==> config.mk <==
export PLATFORM = ihp-sg13g2
export DESIGN_NAME = adder_feeder
export DESIGN_NICKNAME = d
export VERILOG_FILES = /design/src/rtl/adder_feeder_pkg.sv /design/src/rtl/adder_feeder_fifo.sv /design/src/rtl/adder_feeder.sv
export SDC_FILE = /design/constraint.sdc
export NUM_CORES = 1
export LEC_CHECK = 0
export ABC_AREA = 1
export BUFFER_PORTS_ARGS = -buffer_cell sg13g2_buf_2
export CELL_PAD_IN_SITES_DETAIL_PLACEMENT = 0
export CELL_PAD_IN_SITES_GLOBAL_PLACEMENT = 2
export CORE_ASPECT_RATIO = 1.2
export CORE_MARGIN = 20
export CORE_UTILIZATION = 39
export DETAILED_ROUTE_END_ITERATION = 7
export PLACE_DENSITY_LB_ADDON = 0.1
export SLEW_MARGIN = 30
export SYNTH_ARGS = -nofsm -noshare
export SYNTH_HDL_FRONTEND = slang
export SYNTH_SLANG_ARGS = --single-unit
==> constraint.sdc <==
create_clock -name clock -period 2.1 [get_ports clock]
set_input_delay 0.525 -clock clock [delete_from_list [all_inputs] [get_ports clock]]
set_output_delay 0.525 -clock clock [all_outputs]
set_load 0.05 [all_outputs]
==> src/rtl/adder_feeder_pkg.sv <==
// Shared types and sizing helpers for the adder_feeder operand sequencer.
package adder_feeder_pkg;

    typedef enum logic [2:0] {
        IDLE,
        DRIVE_A,
        DRIVE_B,
        SETTLE,
        RESULT
    } state_t;

    localparam int unsigned CNT_W = 32;

    function automatic int unsigned ptr_width(input int unsigned depth);
        return unsigned'($clog2(depth));
    endfunction

endpackage

==> src/rtl/adder_feeder_fifo.sv <==
// Synchronous operand FIFO with occupancy count; DEPTH must be a power of 2 so
// the pointers wrap naturally.
module adder_feeder_fifo
    import adder_feeder_pkg::*;
#(
    parameter int unsigned WIDTH = 8,
    parameter int unsigned DEPTH = 4,
    localparam int unsigned PTR_W = ptr_width(DEPTH),
    localparam int unsigned CW    = PTR_W + 1
) (
    input  logic             clock,
    input  logic             reset,
    input  logic             push,
    input  logic             pop,
    input  logic [WIDTH-1:0] wdata,
    output logic [WIDTH-1:0] rdata,
    output logic [CW-1:0]    count,
    output logic             ready
);

    localparam logic [CW-1:0] FULL = CW'(DEPTH);
    localparam logic [CW-1:0] ONE  = CW'(1);

    logic [WIDTH-1:0] mem_q [DEPTH];
    logic [WIDTH-1:0] mem_d [DEPTH];
    logic [PTR_W-1:0] wr_ptr_q, wr_ptr_d;
    logic [PTR_W-1:0] rd_ptr_q, rd_ptr_d;
    logic [CW-1:0]    count_q, count_d;
    logic             do_push, do_pop;

    // Full refuses a push even when a pop frees a slot in the same cycle.
    always_comb begin
        do_push  = push && (count_q != FULL);
        do_pop   = pop && (count_q != '0);
        mem_d    = mem_q;
        wr_ptr_d = wr_ptr_q;
        rd_ptr_d = rd_ptr_q;
        count_d  = count_q;
        if (do_push) begin
            mem_d[wr_ptr_q] = wdata;
            wr_ptr_d        = wr_ptr_q + 1'b1;
        end
        if (do_pop) begin
            rd_ptr_d = rd_ptr_q + 1'b1;
        end
        case ({do_push, do_pop})
            2'b10:   count_d = count_q + ONE;
            2'b01:   count_d = count_q - ONE;
            default: count_d = count_q;
        endcase
    end

    always_ff @(posedge clock or negedge reset) begin
        if (!reset) begin
            for (int unsigned i = 0; i < DEPTH; i++) begin
                mem_q[i] <= '0;
            end
            wr_ptr_q <= '0;
            rd_ptr_q <= '0;
            count_q  <= '0;
        end else begin
            mem_q    <= mem_d;
            wr_ptr_q <= wr_ptr_d;
            rd_ptr_q <= rd_ptr_d;
            count_q  <= count_d;
        end
    end

    assign rdata = mem_q[rd_ptr_q];
    assign count = count_q;
    assign ready = (count_q != FULL);

    pop_not_empty: assert property (@(posedge clock) disable iff (!reset) pop |-> (count_q != '0));

endmodule

==> src/rtl/adder_feeder.sv <==
// Operand sequencer for the adder stage: buffers A/B words, pulses them into the
// adder and returns the sum on a valid/ready stream. Optional ADDER_FEEDER_CNT_EN adds pair_count.
module adder_feeder
    import adder_feeder_pkg::*;
#(
    parameter int unsigned ADDER_BITS = 8,
    parameter int unsigned FIFO_DEPTH = 4
) (
    input  logic                  clock,
    input  logic                  reset,
    input  logic                  in_valid,
    output logic                  in_ready,
    input  logic [ADDER_BITS-1:0] in_data,
    output logic                  a_valid,
    output logic [ADDER_BITS-1:0] a_data,
    output logic                  b_valid,
    output logic [ADDER_BITS-1:0] b_data,
    input  logic [ADDER_BITS-1:0] c_data,
    output logic                  out_valid,
    input  logic                  out_ready,
    output logic [ADDER_BITS-1:0] out_data,
`ifdef ADDER_FEEDER_CNT_EN
    output logic [CNT_W-1:0]      pair_count,
`endif
    output logic                  busy
);

    localparam int unsigned   CW  = ptr_width(FIFO_DEPTH) + 1;
    localparam logic [CW-1:0] TWO = CW'(2);

    state_t                state_q, state_d;
    logic [ADDER_BITS-1:0] out_data_q, out_data_d;
    logic [ADDER_BITS-1:0] head;
    logic [CW-1:0]         count;
    logic                  pop;
    logic                  pair_ready;

    adder_feeder_fifo #(
        .WIDTH (ADDER_BITS),
        .DEPTH (FIFO_DEPTH)
    ) u_fifo (
        .clock (clock),
        .reset (reset),
        .push  (in_valid),
        .pop   (pop),
        .wdata (in_data),
        .rdata (head),
        .count (count),
        .ready (in_ready)
    );

    assign pair_ready = (count >= TWO);

    always_comb begin
        state_d    = state_q;
        out_data_d = out_data_q;
        pop        = 1'b0;
        a_valid    = 1'b0;
        a_data     = '0;
        b_valid    = 1'b0;
        b_data     = '0;
        out_valid  = 1'b0;
        case (state_q)
            IDLE: begin
                if (pair_ready) state_d = DRIVE_A;
            end
            DRIVE_A: begin
                a_valid = 1'b1;
                a_data  = head;
                pop     = 1'b1;
                state_d = DRIVE_B;
            end
            DRIVE_B: begin
                b_valid = 1'b1;
                b_data  = head;
                pop     = 1'b1;
                state_d = SETTLE;
            end
            SETTLE: begin
                out_data_d = c_data;
                state_d    = RESULT;
            end
            RESULT: begin
                out_valid = 1'b1;
                if (out_ready) state_d = pair_ready ? DRIVE_A : IDLE;
            end
            default: state_d = IDLE;
        endcase
    end

    always_ff @(posedge clock or negedge reset) begin
        if (!reset) begin
            state_q    <= IDLE;
            out_data_q <= '0;
        end else begin
            state_q    <= state_d;
            out_data_q <= out_data_d;
        end
    end

    assign out_data = out_data_q;
    assign busy     = (state_q != IDLE);

`ifdef ADDER_FEEDER_CNT_EN
    logic [CNT_W-1:0] pair_count_q, pair_count_d;

    always_comb begin
        pair_count_d = pair_count_q;
        if (out_valid && out_ready) pair_count_d = pair_count_q + 1'b1;
    end

    always_ff @(posedge clock or negedge reset) begin
        if (!reset) pair_count_q <= '0;
        else        pair_count_q <= pair_count_d;
    end

    assign pair_count = pair_count_q;
`endif

endmodule

Yosys cells after proc, flatten, opt, wreduce, memory -nomap -nowiden
Index checks and enable logic that the tools add are counted.
- flip-flop bits (word level): 50
- input port bits: 20
- output and inout port bits: 29
- logic and storage cells: 54
- $add $sub $neg: 4
- order comparisons: 4
- equality and inequality tests: 9
- multiplexer cells: 17
- bitwise operators: 2
- reductions and logical operators: 9
- operators with widths (kind ; count):
    $mux 8 ; 5
    $bwmux 32 ; 1
    $bmux 8 s2 ; 1
    $demux 8 s2 ; 1
    $pmux 3 s5 ; 1
    $eq 3x2->1 const B ; 2
    $ge 3x3->1 const B ; 2
    $mux 3 ; 2
    $not 2->3 ; 2
    $pmux 3 s2 ; 1
    $reduce_bool 3->1 ; 2
    $mux 1 ; 5
    $add 2x1->2 const B ; 2
    $ne 2x2->1 const B ; 2
    $add 3x1->3 const B ; 1
    $eq 3x1->1 const B ; 1
    $eq 3x3->1 const B ; 1
    $ge 3x2->1 const B ; 1
    $logic_and 1x1->1 ; 3
    $logic_not 3->1 ; 1
    $lt 3x1->1 const B ; 1
    $ne 3x3->1 const B ; 1
    $sub 3x1->3 const B ; 1
    $eq 2x1->1 const B ; 1
    4 further kinds ; 4

Longest topological paths before layout
Gate-level depths: netlist (run 1).
- depth in word-level cells: 6
- gate-level depth with buffers: 9
- depth with buffers taken out: 7

Modules after synthesis
From an unflattened synthesis (run 1), not the netlist that was laid out.
- cell total of the unflattened synthesis: 290
- area total of the unflattened synthesis: 4535.7 um^2
- modules (own cells, without submodules) (module ; times used ; cells each ; area each (um^2) ; sequential area each (um^2)):
    adder_feeder_fifo ; 1 ; 202 ; 3394.4 ; 1910.6
    adder_feeder ; 1 ; 88 ; 1141.3 ; 538.9

Worst setup path after synthesis (run 1)
OpenSTA, ideal clock, no wires.
- path kind: register to output
- from: register u_fifo.rd_ptr_q[0]
- to: output port a_data[4]
- arrival time: 940 ps
- data required time: 1575 ps
- slack: 635 ps
- cell stages (with the launch flop): 7
- cell sequence: dfrbpq_1 > buf_2 > buf_1 > a21oi_1 > o21ai_1 > nand2_1 > nor2_1
- word-level cells in the longest chain between the ends: 5
- RTL lines (element ; line ; RTL):
    start, declared ; adder_feeder_fifo.sv:27 ; logic [PTR_W-1:0] rd_ptr_q, rd_ptr_d;
    start signal, assigned ; adder_feeder_fifo.sv:64 ; rd_ptr_q <= rd_ptr_d;
    $not 2->3 (implied by the code) ; adder_feeder_fifo.sv:69 ; assign rdata = mem_q[rd_ptr_q];
    $bmux 8 s2 ; adder_feeder_fifo.sv:69 ;
    $mux 8 (implied by the code) (2 in series) ; adder_feeder_fifo.sv:69 ;
    $mux 8 ; adder_feeder.sv:63 ; case (state_q)
    end, declared ; adder_feeder.sv:15 ; output logic [ADDER_BITS-1:0] a_data,
No other way between the ends. The select of a mux whose other input is x is not followed.

Worst setup path in the final report (run 1)
- from: register u_fifo.rd_ptr_q[0]
- to: output port a_data[1]
The elaborated chain is that of the path after synthesis.

==> out/qor.csv, run 1 <==
stage,metric,value,unit
timing,summed negative setup slack over all endpoints,0,ns
logic_synthesis,portion of netlist area occupied by mux cells,0.0334,
grt,pin count of the biggest net entering global routing,9,
power_and_ir_drop,worst IR drop on VDD,7720,uV
setup_path,WS Path Type,register to output port,
floorplanning,Initial Util,0.413,
timing,achievable clock frequency,578,MHz
timing,post-layout minimum cycle time,1.73,ns
cells_and_area,"final std cell area, no fill",4980,um2
setup_path,category of the worst setup path capture point,output port,
logic_synthesis,main combinational cell family by area after synthesis,simple AND/OR/NAND/NOR gates,
logic_synthesis,number of distinct library cells after synthesis,20,
setup_path,Worst Setup SP,u_fifo.rd_ptr_q[0],
timing,final setup violating endpoints,0,
grt,total congestion overflow after global routing,0,
cells_and_area,post-synthesis to final-layout area growth,14.6,%
logic_synthesis,number of synthesized register bits,50,
cells_and_area,number of nets at the end of the flow,360,
cells_and_area,fraction of layout cells with a size suffix above 1,0.201,
cts,hold buffers post-CTS,0,
floorplanning,number of rows created at floorplan,29,
route,wire length per cell after detailed routing,24.5,um
logic_synthesis,dominant synthesized flop cell,sg13g2_dfrbpq_1,
power_and_ir_drop,Static Leak,366,nW
place,GP Congestion,0.499,
route,via density per instance,5.51,
min_path,Tightest Hold Check Type,register to register,
place,post-detail-place hpwl,6520,um
floorplanning,vertical extent of the die,156,um
logic_synthesis,post-synthesis area per instance,16.2,um2
cts,root buffer cell,sg13g2_buf_4,
logic_synthesis,netlist area before placement,4350,um2
place,Post-DP Area,4820,um2
logic_synthesis,Compound-Gate Fraction of Synth Area,0.140,
cts,clock input transition at the sequential cells of the worst setup and hold paths,0.05,ns
cts,clock buffer depth,2,
setup_path,data arrival time of the critical path,1.21,ns
logic_synthesis,Syn. warnings,1,
cts,Worst-Skew Late Latency,0.23,ns
floorplanning,tap cell count,0,
logic_synthesis,gate count after technology mapping,268,
timing,Least-Margin Pin Slew,0.247,ns
power_and_ir_drop,P per Cell Area,814,nW/um2
cts,# Post-CTS Setup Buffers,0,
grt,via count of the first global-routing pass,2113,
cts,number of clock sinks,50,
cells_and_area,"Cell Count, Final, Fillers Out",344,
run,number of max-cap violations,0,
place,dpl cells,329,
timing,worst-case headroom to the max-slew limit,0.902,
route,DRC violations left,0,
place,input/output buffers,48,
power_and_ir_drop,Final Power,4.05,mW
timing,number of pins with negative max-slew slack in the final report,0,
logic_synthesis,Syn Nets,288,
run_status,run status,finished clean,
setup_path,Critical Path Fanout Max,8,
logic_synthesis,fraction of the yosys area taken by sequential cells,0.563,
logic_synthesis,parity-gate share of the synthesized area counting xor and xnor cells,0.0200,
setup_path,R2R Path Start,u_fifo.count[1],
setup_path,FF-to-FF path depth,7,
timing,pins over their fanout limit,0,
grt,total routing usage reported by global routing,0.0584,
floorplanning,number of primary I/O pins,49,
floorplanning,core footprint,10500,um2
grt,initial antenna violation count,0,
timing,Final Cycle Share,0.824,
setup_path,Critical Path Sink,a_data[1],
cts,maximum level of the CTS H-tree,3,
route,DR pass1 iterations,4,
route,number of design-rule violations left by the first detailed-router iteration,72,
setup_path,data required time at the worst endpoint,1.57,ns
timing,Worst Skew,0.00252,ns
route,final WL,8440,um
route,Final ANT Viol Nets,0,
setup_path,sort of element at the start of the critical path,register,
logic_synthesis,simple-gate area share of the yosys netlist,0.165,
timing,count of final hold-check violations,0,
setup_path,endpoint of the worst register-to-register path,u_fifo.mem_q[15],
floorplanning,Die Width,136,um
cts,TritonCTS clock tree,done,
cells_and_area,Ant. Diodes,0,
setup_path,setup slack of the worst register-to-register path,0.89,ns
route,routed via count,1897,
cts,number of buffers added by the clock tree synthesis step,9,
floorplanning,full die area,21200,um2
grt,first-pass GRT wire length,13400,um
timing,setup repair after global routing missed its margin,false,
cts,CTS-repair resized insts,0,
cells_and_area,"commonest cells after routing, fill and taps aside","sg13g2_o21ai_1 (50), sg13g2_dfrbpq_1 (50), sg13g2_buf_2 (49)",
[Yosys cell counts, types with 2 or more instances]
master / number / area [um2]
sg13g2_nand2_2: 7 / 76.2
sg13g2_mux2_1: 8 / 145
sg13g2_dfrbpq_1: 50 / 2450
sg13g2_nand2b_1: 3 / 27.2
sg13g2_nand2_1: 47 / 341
sg13g2_nor2_1: 19 / 138
sg13g2_buf_8: 2 / 47.2
sg13g2_nor2_2: 3 / 32.7
sg13g2_inv_1: 33 / 180
sg13g2_buf_2: 3 / 27.2
sg13g2_nand3_1: 9 / 81.6
sg13g2_o21ai_1: 50 / 454
sg13g2_xnor2_1: 5 / 72.6
sg13g2_a21oi_1: 17 / 154
sg13g2_buf_1: 5 / 36.3
sg13g2_buf_4: 3 / 43.5
[metrics by stage]
step                      worst slack, ns  utilization  hold WS, ns
after global routing                0.183        0.473        0.311
after detailed placement            0.622        0.458        0.281
final                               0.369        0.473        0.295
after floorplan                     0.635            -        0.260
after global placement              0.648        0.458        0.274
after CTS                           0.351        0.473        0.297
[metal layers]
| metal | up-vias | global-route usage | routed length (um) |
|---|---|---|---|
| Metal1 | 1053 | - | - |
| Metal2 | 834 | 0.141 | 4340 |
| Metal3 | 10 | 0.0972 | 4000 |
| Metal4 | 0 | 0 | 98 |
| Metal5 | - | 0 | 0 |
[worst max-delay path: stages, from the launching register on]
cell             delay [ns]
sg13g2_dfrbpq_1        0.26
sg13g2_buf_1           0.16
sg13g2_buf_1           0.13
sg13g2_a21oi_1         0.07
sg13g2_o21ai_1         0.05
sg13g2_nand2_1         0.08
sg13g2_nor2_1          0.06
sg13g2_buf_2           0.16
[layout make-up]
class	count	area, um2
fillers	647	5540
flip-flops and latches	50	2450
multi-input cells	171	1560
repair buffers	74	626
inverters	34	187
clock buffers	9	131
clock inverters	6	32.7
[state kept, by name (all words and copies together), names as in the netlist]
| name | flops |
|---|---|
| u_fifo.mem_q | 32 |
| out_data | 8 |
| state_q | 3 |
| u_fifo.count | 3 |
| u_fifo.rd_ptr_q | 2 |
| u_fifo.wr_ptr_q | 2 |
[power breakdown]
part	internal (mW)	total, mW	switching (mW)
Sequential	1.92	2.09	0.169
Clock	0.167	0.382	0.215
Combinational	0.513	1.58	1.07
Total	2.60	4.05	1.45
[cells by family after synthesis]
| kind of cell | after synthesis |
|---|---|
| AND/OR/NAND/NOR | 90 |
| buffers and inverters | 47 |
| multiplexers | 8 |
| flip-flops | 50 |
| XOR/XNOR | 6 |
| AO/OA/AOI/OAI | 67 |
[worst min-delay path by stage]
stage                        from                 end  slack [ns]  cells past startpoint
2_1_floorplan  u_fifo.wr_ptr_q[0]  u_fifo.wr_ptr_q[0]        0.26                      1
3_3_place_gp   u_fifo.wr_ptr_q[0]  u_fifo.wr_ptr_q[0]        0.27                      1
3_5_place_dp     u_fifo.mem_q[28]    u_fifo.mem_q[28]        0.28                      2
4_1_cts          u_fifo.mem_q[28]    u_fifo.mem_q[28]        0.30                      2
5_1_grt          u_fifo.mem_q[11]    u_fifo.mem_q[11]        0.31                      2
6_report         u_fifo.mem_q[31]    u_fifo.mem_q[31]        0.29                      2
(Power assumes the default switching activity.)
==> inputs of run 2 (changes only) <==
--- a/config.mk
+++ b/config.mk
@@ -11,7 +11,7 @@
 export CELL_PAD_IN_SITES_GLOBAL_PLACEMENT = 2
 export CORE_ASPECT_RATIO = 1.2
 export CORE_MARGIN = 20
-export CORE_UTILIZATION = 39
+export CORE_UTILIZATION = 36
 export DETAILED_ROUTE_END_ITERATION = 7
 export PLACE_DENSITY_LB_ADDON = 0.1
 export SLEW_MARGIN = 30
==> constraint.sdc (replaced) <==
create_clock -name clock -period 1.8 [get_ports clock]
set_input_delay 0.45 -clock clock [delete_from_list [all_inputs] [get_ports clock]]
set_output_delay 0.45 -clock clock [all_outputs]
set_load 0.05 [all_outputs]
==> run 2 against run 1 <==
Sequential cell count unchanged. Final area increased by 0.55%. Largest power group unchanged. Critical path type unchanged. Sequential power increased by 17%. Non-clock buffer count increased by 3.
==> out/qor.csv, run 2 (synthesis gave the netlist of run 1 again) <==
stage,metric,value,unit,change
run_status,run status,finished clean,,
grt,initial antenna violation count,0,,unchanged
route,number of design-rule violations left by the first detailed-router iteration,56,,-22%
timing,Post-Route Hold Slack,0.284,ns,-0.0111 ns
route,via density per instance,5.62,,+2.0%
power_and_ir_drop,net load switching power,1.70,mW,+17%
grt,pin count of the biggest net entering global routing,9,,unchanged
grt,via count of the first global-routing pass,2049,,-3.0%
place,post-detail-place hpwl,6690,um,+2.6%
floorplanning,tap cell count,0,,unchanged
power_and_ir_drop,Power Internal,3.05,mW,+17%
cells_and_area,most frequent standard cell in the layout excluding fill and tap cells,sg13g2_buf_2,,
timing,worst-case headroom to the max-slew limit,0.909,,+0.00708
floorplanning,vertical extent of the die,160,um,+3.0%
cts,maximum level of the CTS H-tree,3,,unchanged
run,number of max-cap violations,0,,unchanged
setup_path,data arrival time of the critical path,1.21,ns,about the same
floorplanning,Die Width,140,um,+2.9%
place,Post-DP Area,4840,um2,+0.49%
cts,number of clock sinks,50,,unchanged
cells_and_area,Largest register FFs,32,,unchanged
timing,Worst Skew,0.00535,ns,+0.00283 ns
cells_and_area,"commonest cells after routing, fill and taps aside","sg13g2_buf_2 (52), sg13g2_o21ai_1 (50), sg13g2_dfrbpq_1 (50)",,
setup_path,sort of element at the start of the critical path,register,,
grt,total congestion overflow after global routing,0,,unchanged
setup_path,Critical Path Fanout Max,7,,-1
min_path,Tightest Hold Check Type,register to register,,
timing,pins over their fanout limit,0,,unchanged
power_and_ir_drop,combinational share of power,0.393,,+0.003
floorplanning,number of rows created at floorplan,31,,+6.9%
setup_path,endpoint of the worst register-to-register path,u_fifo.count[1],,
cts,clock buffer depth,2,,unchanged
setup_path,R2R Path Start,state_q[0],,
cells_and_area,post-synthesis to final-layout area growth,15.2,%,
place,GP Congestion,0.522,,+4.6%
cts,Worst-Skew Late Latency,0.23,ns,about the same
power_and_ir_drop,part of the power in the clock network,0.093,,about the same
power_and_ir_drop,P per Cell Area,947,nW/um2,+16%
timing,final setup violating endpoints,0,,unchanged
route,wire length per cell after detailed routing,24.5,um,-0.14%
route,routed via count,1951,,+2.8%
route,Final ANT Viol Nets,0,,unchanged
power_and_ir_drop,Reg power frac,0.514,,about the same
power_and_ir_drop,worst IR drop on VDD,6550,uV,-15%
route,DRC violations left,0,,unchanged
setup_path,Critical Path Sink,b_data[3],,
cells_and_area,Ant. Diodes,0,,unchanged
cells_and_area,register containing the most flip-flops in the final layout,u_fifo.mem_q,,
route,DR pass1 iterations,4,,unchanged
cts,root buffer cell,sg13g2_buf_4,,
timing,summed negative setup slack over all endpoints,0,ns,unchanged
power_and_ir_drop,Static Leak,437,nW,+19%
setup_path,FF-to-FF path depth,7,,unchanged
grt,total routing usage reported by global routing,0.0545,,-0.00391
timing,count of final hold-check violations,0,,unchanged
timing,Least-Margin Pin Slew,0.229,ns,-0.0178 ns
floorplanning,full die area,22500,um2,+6.0%
cts,number of buffers added by the clock tree synthesis step,9,,unchanged
place,input/output buffers,48,,unchanged
cells_and_area,utilization of the core after routing,0.428,,-0.0453
floorplanning,Initial Util,0.372,,-0.0415
power_and_ir_drop,Final Power,4.74,mW,+17%
setup_path,Worst Setup SP,u_fifo.rd_ptr_q[0],,
floorplanning,core footprint,11700,um2,+11%
timing,number of pins with negative max-slew slack in the final report,0,,unchanged
power_and_ir_drop,fraction of power spent switching nets,0.358,,-0.000981
cells_and_area,Filler cells,745,,+15%
timing,Final Cycle Share,0.922,,
grt,first-pass GRT wire length,13300,um,-0.49%
cells_and_area,number of nets at the end of the flow,363,,+0.83%
cells_and_area,fraction of layout cells with a size suffix above 1,0.207,,+0.00691
cts,# Post-CTS Setup Buffers,0,,unchanged
cts,clock input transition at the sequential cells of the worst setup and hold paths,0.05,ns,about the same
cts,TritonCTS clock tree,done,,
setup_path,category of the worst setup path capture point,output port,,
floorplanning,number of primary I/O pins,49,,unchanged
setup_path,setup slack of the worst register-to-register path,0.60,ns,-0.29 ns
timing,post-layout minimum cycle time,1.66,ns,
route,final WL,8500,um,+0.73%
timing,setup repair after global routing missed its margin,false,,
cells_and_area,"final std cell area, no fill",5010,um2,+0.55%
timing,achievable clock frequency,603,MHz,
setup_path,WS Path Type,register to output port,,
setup_path,data required time at the worst endpoint,1.35,ns,-0.22 ns
## run 2: cell types whose count changed in the layout (fill, tap and decap cells not counted), sizes merged
cell	before	now
buf	83	86
## run 2: per-layer routing
| layer | share of wire | vias to the layer above | GRT usage | routed length, um |
|---|---|---|---|---|
| Metal1 | - | 1064 | - | - |
| Metal2 | 0.50 | 873 | 0.129 | 4290 |
| Metal3 | 0.49 | 14 | 0.0926 | 4160 |
| Metal4 | 0.0066 | 0 | 0 | 56 |
| Metal5 | 0 | - | 0 | 0 |
## run 2: cell type report
type	instances	area, um2	share of cell area
Multi-Input combinational cell	171	1560	0.311
Inverter	34	187	0.0373
Clock inverter	6	32.7	0.00652
Sequential cell	50	2450	0.489
Timing Repair Buffer	77	653	0.130
Clock buffer	9	131	0.0261
## run 2: timing repair
action                     4_1_cts  5_1_grt
hold buffers                     0        0
setup endpoints to repair        0        2
gates resized for setup          0        2
## run 2: power groups by stage
| stage | sequential [mW] | clock (mW) | combinational [mW] |
|---|---|---|---|
| after detailed placement | 2.46 | 0 | 1.89 |
| after floorplan | 2.55 | 0 | 1.27 |
| after global placement | 2.46 | 0 | 1.88 |
| after global routing | 2.48 | 0.503 | 2.07 |
| final | 2.44 | 0.441 | 1.86 |
| after CTS | 2.44 | 0.463 | 1.89 |
## run 2: worst min path at each step
stage,slack (ns),from,cells past startpoint,end
2_1_floorplan,0.26,u_fifo.wr_ptr_q[0],1,u_fifo.wr_ptr_q[0]
6_report,0.28,u_fifo.wr_ptr_q[0],1,u_fifo.wr_ptr_q[0]
5_1_grt,0.30,u_fifo.wr_ptr_q[0],1,u_fifo.wr_ptr_q[0]
4_1_cts,0.29,u_fifo.wr_ptr_q[0],1,u_fifo.wr_ptr_q[0]
3_5_place_dp,0.27,u_fifo.wr_ptr_q[0],1,u_fifo.wr_ptr_q[0]
3_3_place_gp,0.27,u_fifo.wr_ptr_q[0],1,u_fifo.wr_ptr_q[0]
## run 2: stage by stage
stage                     setup slack [ns]  cells
final                                0.141    347
after global routing                0.0209    347
after CTS                           0.0721    347
after detailed placement             0.345    332
after global placement               0.376    332
after floorplan                      0.410    268
## run 2: worst max-delay path, cell delays in order (launching register included)
cell             delay (ns)
sg13g2_dfrbpq_1        0.25
sg13g2_buf_1           0.17
sg13g2_buf_1           0.14
sg13g2_a21oi_1         0.07
sg13g2_o21ai_1         0.06
sg13g2_nand2_1         0.08
sg13g2_nor2_1          0.06
sg13g2_buf_2           0.16
==> inputs of run 3 (changes only) <==
--- a/config.mk
+++ b/config.mk
@@ -17,4 +17,5 @@
 export SLEW_MARGIN = 30
 export SYNTH_ARGS = -nofsm -noshare
 export SYNTH_HDL_FRONTEND = slang
+export SYNTH_HIERARCHICAL = 1
 export SYNTH_SLANG_ARGS = --single-unit
==> run 3 against run 2 <==
Sequential power is essentially flat. Maximum frequency up 0.88%. First-iteration DRC count increased by 54%. Critical path type unchanged. Critical endpoint is now b_data[1]. Largest cell class unchanged. Highest routed layer unchanged.
==> out/qor.csv, run 3 <==
stage,metric,value,unit,change
cells_and_area,fraction of layout cells with a size suffix above 1,0.195,,-0.0130
grt,GR Util Metal2,0.130,,+0.00102
logic_synthesis,number of distinct library cells after synthesis,24,,+20%
timing,achievable clock frequency,608,MHz,+0.88%
place,input/output buffers,48,,unchanged
timing,number of pins with negative max-slew slack in the final report,0,,unchanged
power_and_ir_drop,P per Cell Area,930,nW/um2,-1.7%
cells_and_area,Largest register FFs,32,,unchanged
cells_and_area,most frequent standard cell in the layout excluding fill and tap cells,sg13g2_nand2_1,,
grt,pin count of the biggest net entering global routing,9,,unchanged
grt,Metal4 Track Usage GR,0,,unchanged
logic_synthesis,top area cells in the synthesized netlist,"sg13g2_dfrbpq_1 (54%), sg13g2_nand2_1 (11%), sg13g2_o21ai_1 (8.2%)",,
setup_path,endpoint of the worst register-to-register path,u_fifo/mem_q[18],,
route,routed via count,2046,,+4.9%
timing,worst-case headroom to the max-slew limit,0.878,,-0.0305
route,number of design-rule violations left by the first detailed-router iteration,86,,+54%
setup_path,WS Path Type,register to output port,,
floorplanning,Die Width,142,um,+1.5%
timing,summed negative setup slack over all endpoints,0,ns,unchanged
grt,first-pass GRT wire length,13500,um,+1.4%
place,Post-DP Area,4900,um2,+1.2%
timing,post-route setup slack,0.156,ns,+0.0145 ns
logic_synthesis,"area leader, netlist",sg13g2_dfrbpq_1,,
setup_path,setup slack of the worst register-to-register path,0.63,ns,+0.03 ns
min_path,Tightest Hold Check Type,register to register,,
power_and_ir_drop,Static Leak,447,nW,+2.2%
logic_synthesis,most common cell in the netlist,sg13g2_nand2_1,,
cts,clock buffer depth,2,,unchanged
setup_path,Critical Path Fanout Max,8,,+1
cts,number of clock sinks,50,,unchanged
power_and_ir_drop,worst IR drop on VDD,19400,uV,+200%
min_path,Hold Crit Depth,2,,+1
cells_and_area,Ant. Diodes,0,,unchanged
grt,total congestion overflow after global routing,0,,unchanged
cells_and_area,Filler cells,789,,+5.9%
cells_and_area,number of nets at the end of the flow,381,,+5.0%
route,DR pass1 iterations,4,,unchanged
timing,setup repair after global routing missed its margin,false,,
logic_synthesis,post-synthesis area per instance,15.6,um2,-3.6%
setup_path,FF-to-FF path depth,5,,-2
setup_path,ordered cell list for the critical path,inv_1 -> buf_1 -> nand2_1 -> a22oi_1 -> inv_1 -> nor2_1 -> buf_2,,
grt,initial antenna violation count,0,,unchanged
logic_synthesis,gate count after technology mapping,290,,+8.2%
logic_synthesis,fraction of the yosys area taken by sequential cells,0.540,,-0.0234
cts,number of buffers added by the clock tree synthesis step,9,,unchanged
setup_path,top cell family by delay on the critical path,buffers and inverters,,
cells_and_area,post-synthesis to final-layout area growth,11.6,%,
place,worst slack at placement,0.405,ns,+0.0606 ns
floorplanning,vertical extent of the die,163,um,+1.6%
setup_path,data arrival time of the critical path,1.19,ns,-0.02 ns
cells_and_area,register containing the most flip-flops in the final layout,u_fifo/mem_q,,
grt,most heavily used metal layer in global routing,Metal2,,
cts,# Post-CTS Setup Buffers,0,,unchanged
logic_synthesis,ranking of synthesized cells by instance count,"sg13g2_nand2_1 (68), sg13g2_dfrbpq_1 (50), sg13g2_o21ai_1 (41)",,
cts,root buffer cell,sg13g2_buf_4,,
timing,count of final hold-check violations,0,,unchanged
setup_path,R2R Path Start,u_fifo/count[1],,
place,post-detail-place hpwl,6810,um,+1.8%
logic_synthesis,dominant synthesized flop cell,sg13g2_dfrbpq_1,,
logic_synthesis,netlist area before placement,4540,um2,+4.3%
setup_path,category of the worst setup path capture point,output port,,
cts,hold buffers post-CTS,0,,unchanged
cells_and_area,"commonest cells after routing, fill and taps aside","sg13g2_nand2_1 (68), sg13g2_dfrbpq_1 (50), sg13g2_buf_2 (49)",,
logic_synthesis,area share of the largest cell type after synthesis,0.540,,-0.0234
cts,CTS-repair resized insts,0,,unchanged
timing,final setup violating endpoints,0,,unchanged
floorplanning,core footprint,12000,um2,+2.4%
cts,Worst-Skew Late Latency,0.23,ns,about the same
floorplanning,number of rows created at floorplan,31,,unchanged
run_status,run status,finished clean,,
grt,via count of the first global-routing pass,2140,,+4.4%
floorplanning,Initial Util,0.379,,+0.00703
min_path,hold endpoint,u_fifo/mem_q[28],,
route,wire length per cell after detailed routing,23.9,um,-2.5%
run,number of max-cap violations,0,,unchanged
cells_and_area,"Cell Count, Final, Fillers Out",365,,+5.2%
grt,total routing usage reported by global routing,0.0537,,-0.000791
cts,maximum level of the CTS H-tree,3,,unchanged
cts,TritonCTS clock tree,done,,
setup_path,data required time at the worst endpoint,1.35,ns,about the same
route,final WL,8720,um,+2.6%
place,dpl cells,350,,+5.4%
timing,Final Cycle Share,0.913,,-0.00808
timing,Worst Skew,0.00351,ns,-0.00184 ns
cells_and_area,utilization of the core after routing,0.423,,-0.00551
logic_synthesis,number of synthesized register bits,50,,unchanged
setup_path,largest incremental delay on the critical path,0.22,ns,-0.03 ns
timing,Least-Margin Pin Slew,0.305,ns,+0.0764 ns
floorplanning,number of primary I/O pins,49,,unchanged
setup_path,Worst path slowest cell,sg13g2_dfrbpq_1,,
logic_synthesis,Syn. warnings,4,,+3
setup_path,cell mode on critical path,sg13g2_inv_1,,
logic_synthesis,Syn Nets,310,,+7.6%
timing,post-layout minimum cycle time,1.64,ns,-0.0145 ns
floorplanning,full die area,23200,um2,+3.2%
grt,Metal3 global-route usage,0.0889,,-0.00372
cells_and_area,"final std cell area, no fill",5060,um2,+1.1%
route,Final ANT Viol Nets,0,,unchanged
route,DRC violations left,0,,unchanged
floorplanning,tap cell count,0,,unchanged
timing,pins over their fanout limit,0,,unchanged
min_path,origin of the worst min-delay path,u_fifo/mem_q[28],,
cts,clock input transition at the sequential cells of the worst setup and hold paths,0.05,ns,about the same
setup_path,sort of element at the start of the critical path,register,,
route,via density per instance,5.61,,-0.30%
setup_path,count of buffering cells on the critical path with inverters included,4,,+1
place,GP Congestion,0.491,,-5.9%
-- run 3: cell types whose count changed in the layout (fill, tap and decap cells not counted), moves of 2 or more --
cell / delta
sg13g2_nor2_2: -2
sg13g2_buf_2: -3
sg13g2_nor2_1: +2
sg13g2_a22oi_1: +8
sg13g2_nand2b_1: -3
sg13g2_o21ai_1: -9
sg13g2_inv_1: +5
sg13g2_nand3_1: +2
sg13g2_mux2_1: -8
sg13g2_nand2_1: +21
-- run 3: cells by family after synthesis --
group | share of synthesized area
and+or+nand+nor | 0.193
xor gates and xnor gates | 0.0160
buffers and inverters | 0.110
AOI/OAI and AO/OA | 0.140
DFF | 0.540
-- run 3: area by class of cell --
class	count	area, um2	share of cell area
Clock buffer	9	131	0.0258
Sequential cell	50	2450	0.484
Inverter	40	225	0.0444
Clock inverter	6	32.7	0.00645
Multi-Input combinational cell	185	1590	0.313
Timing Repair Buffer	75	640	0.126
-- run 3: stage by stage --
step                hold WS (ns)  power [mW]
floorplan                  0.267        3.87
global placement           0.278        4.30
global route               0.304        5.02
finish                     0.290        4.71
detailed placement         0.281        4.32
CTS                        0.295        4.76
-- run 3: power by group --
part	switching [mW]	total [mW]	internal [mW]
Sequential	0.209	2.44	2.23
Clock	0.249	0.444	0.195
Combinational	1.25	1.82	0.573
Total	1.71	4.71	3.00
-- run 3: worst max-delay path by stage --
stage,endpoint,slack (ns),startpoint,depth (start not counted)
final,b_data[1],0.16,u_fifo/rd_ptr_q[0],7
after CTS,b_data[4],0.13,u_fifo/rd_ptr_q[0],7
after detailed placement,u_fifo/mem_q[18],0.41,in_valid,6
after global placement,b_data[4],0.40,u_fifo/rd_ptr_q[0],7
after global routing,b_data[1],0.006,u_fifo/rd_ptr_q[0],7
after floorplan,a_data[0],0.30,state_q[0],4
-- run 3: per-layer routing --
metal   vias up  wire length (um)
Metal3        8              4100
Metal1     1107                 -
Metal4        0                26
Metal2      931              4590
Metal5        -                 0
-- run 3: worst min-delay path, stage by stage (launching register included) --
cell	delay, ns
sg13g2_dfrbpq_1	0.18
sg13g2_nand2_1	0.04
sg13g2_o21ai_1	0.04
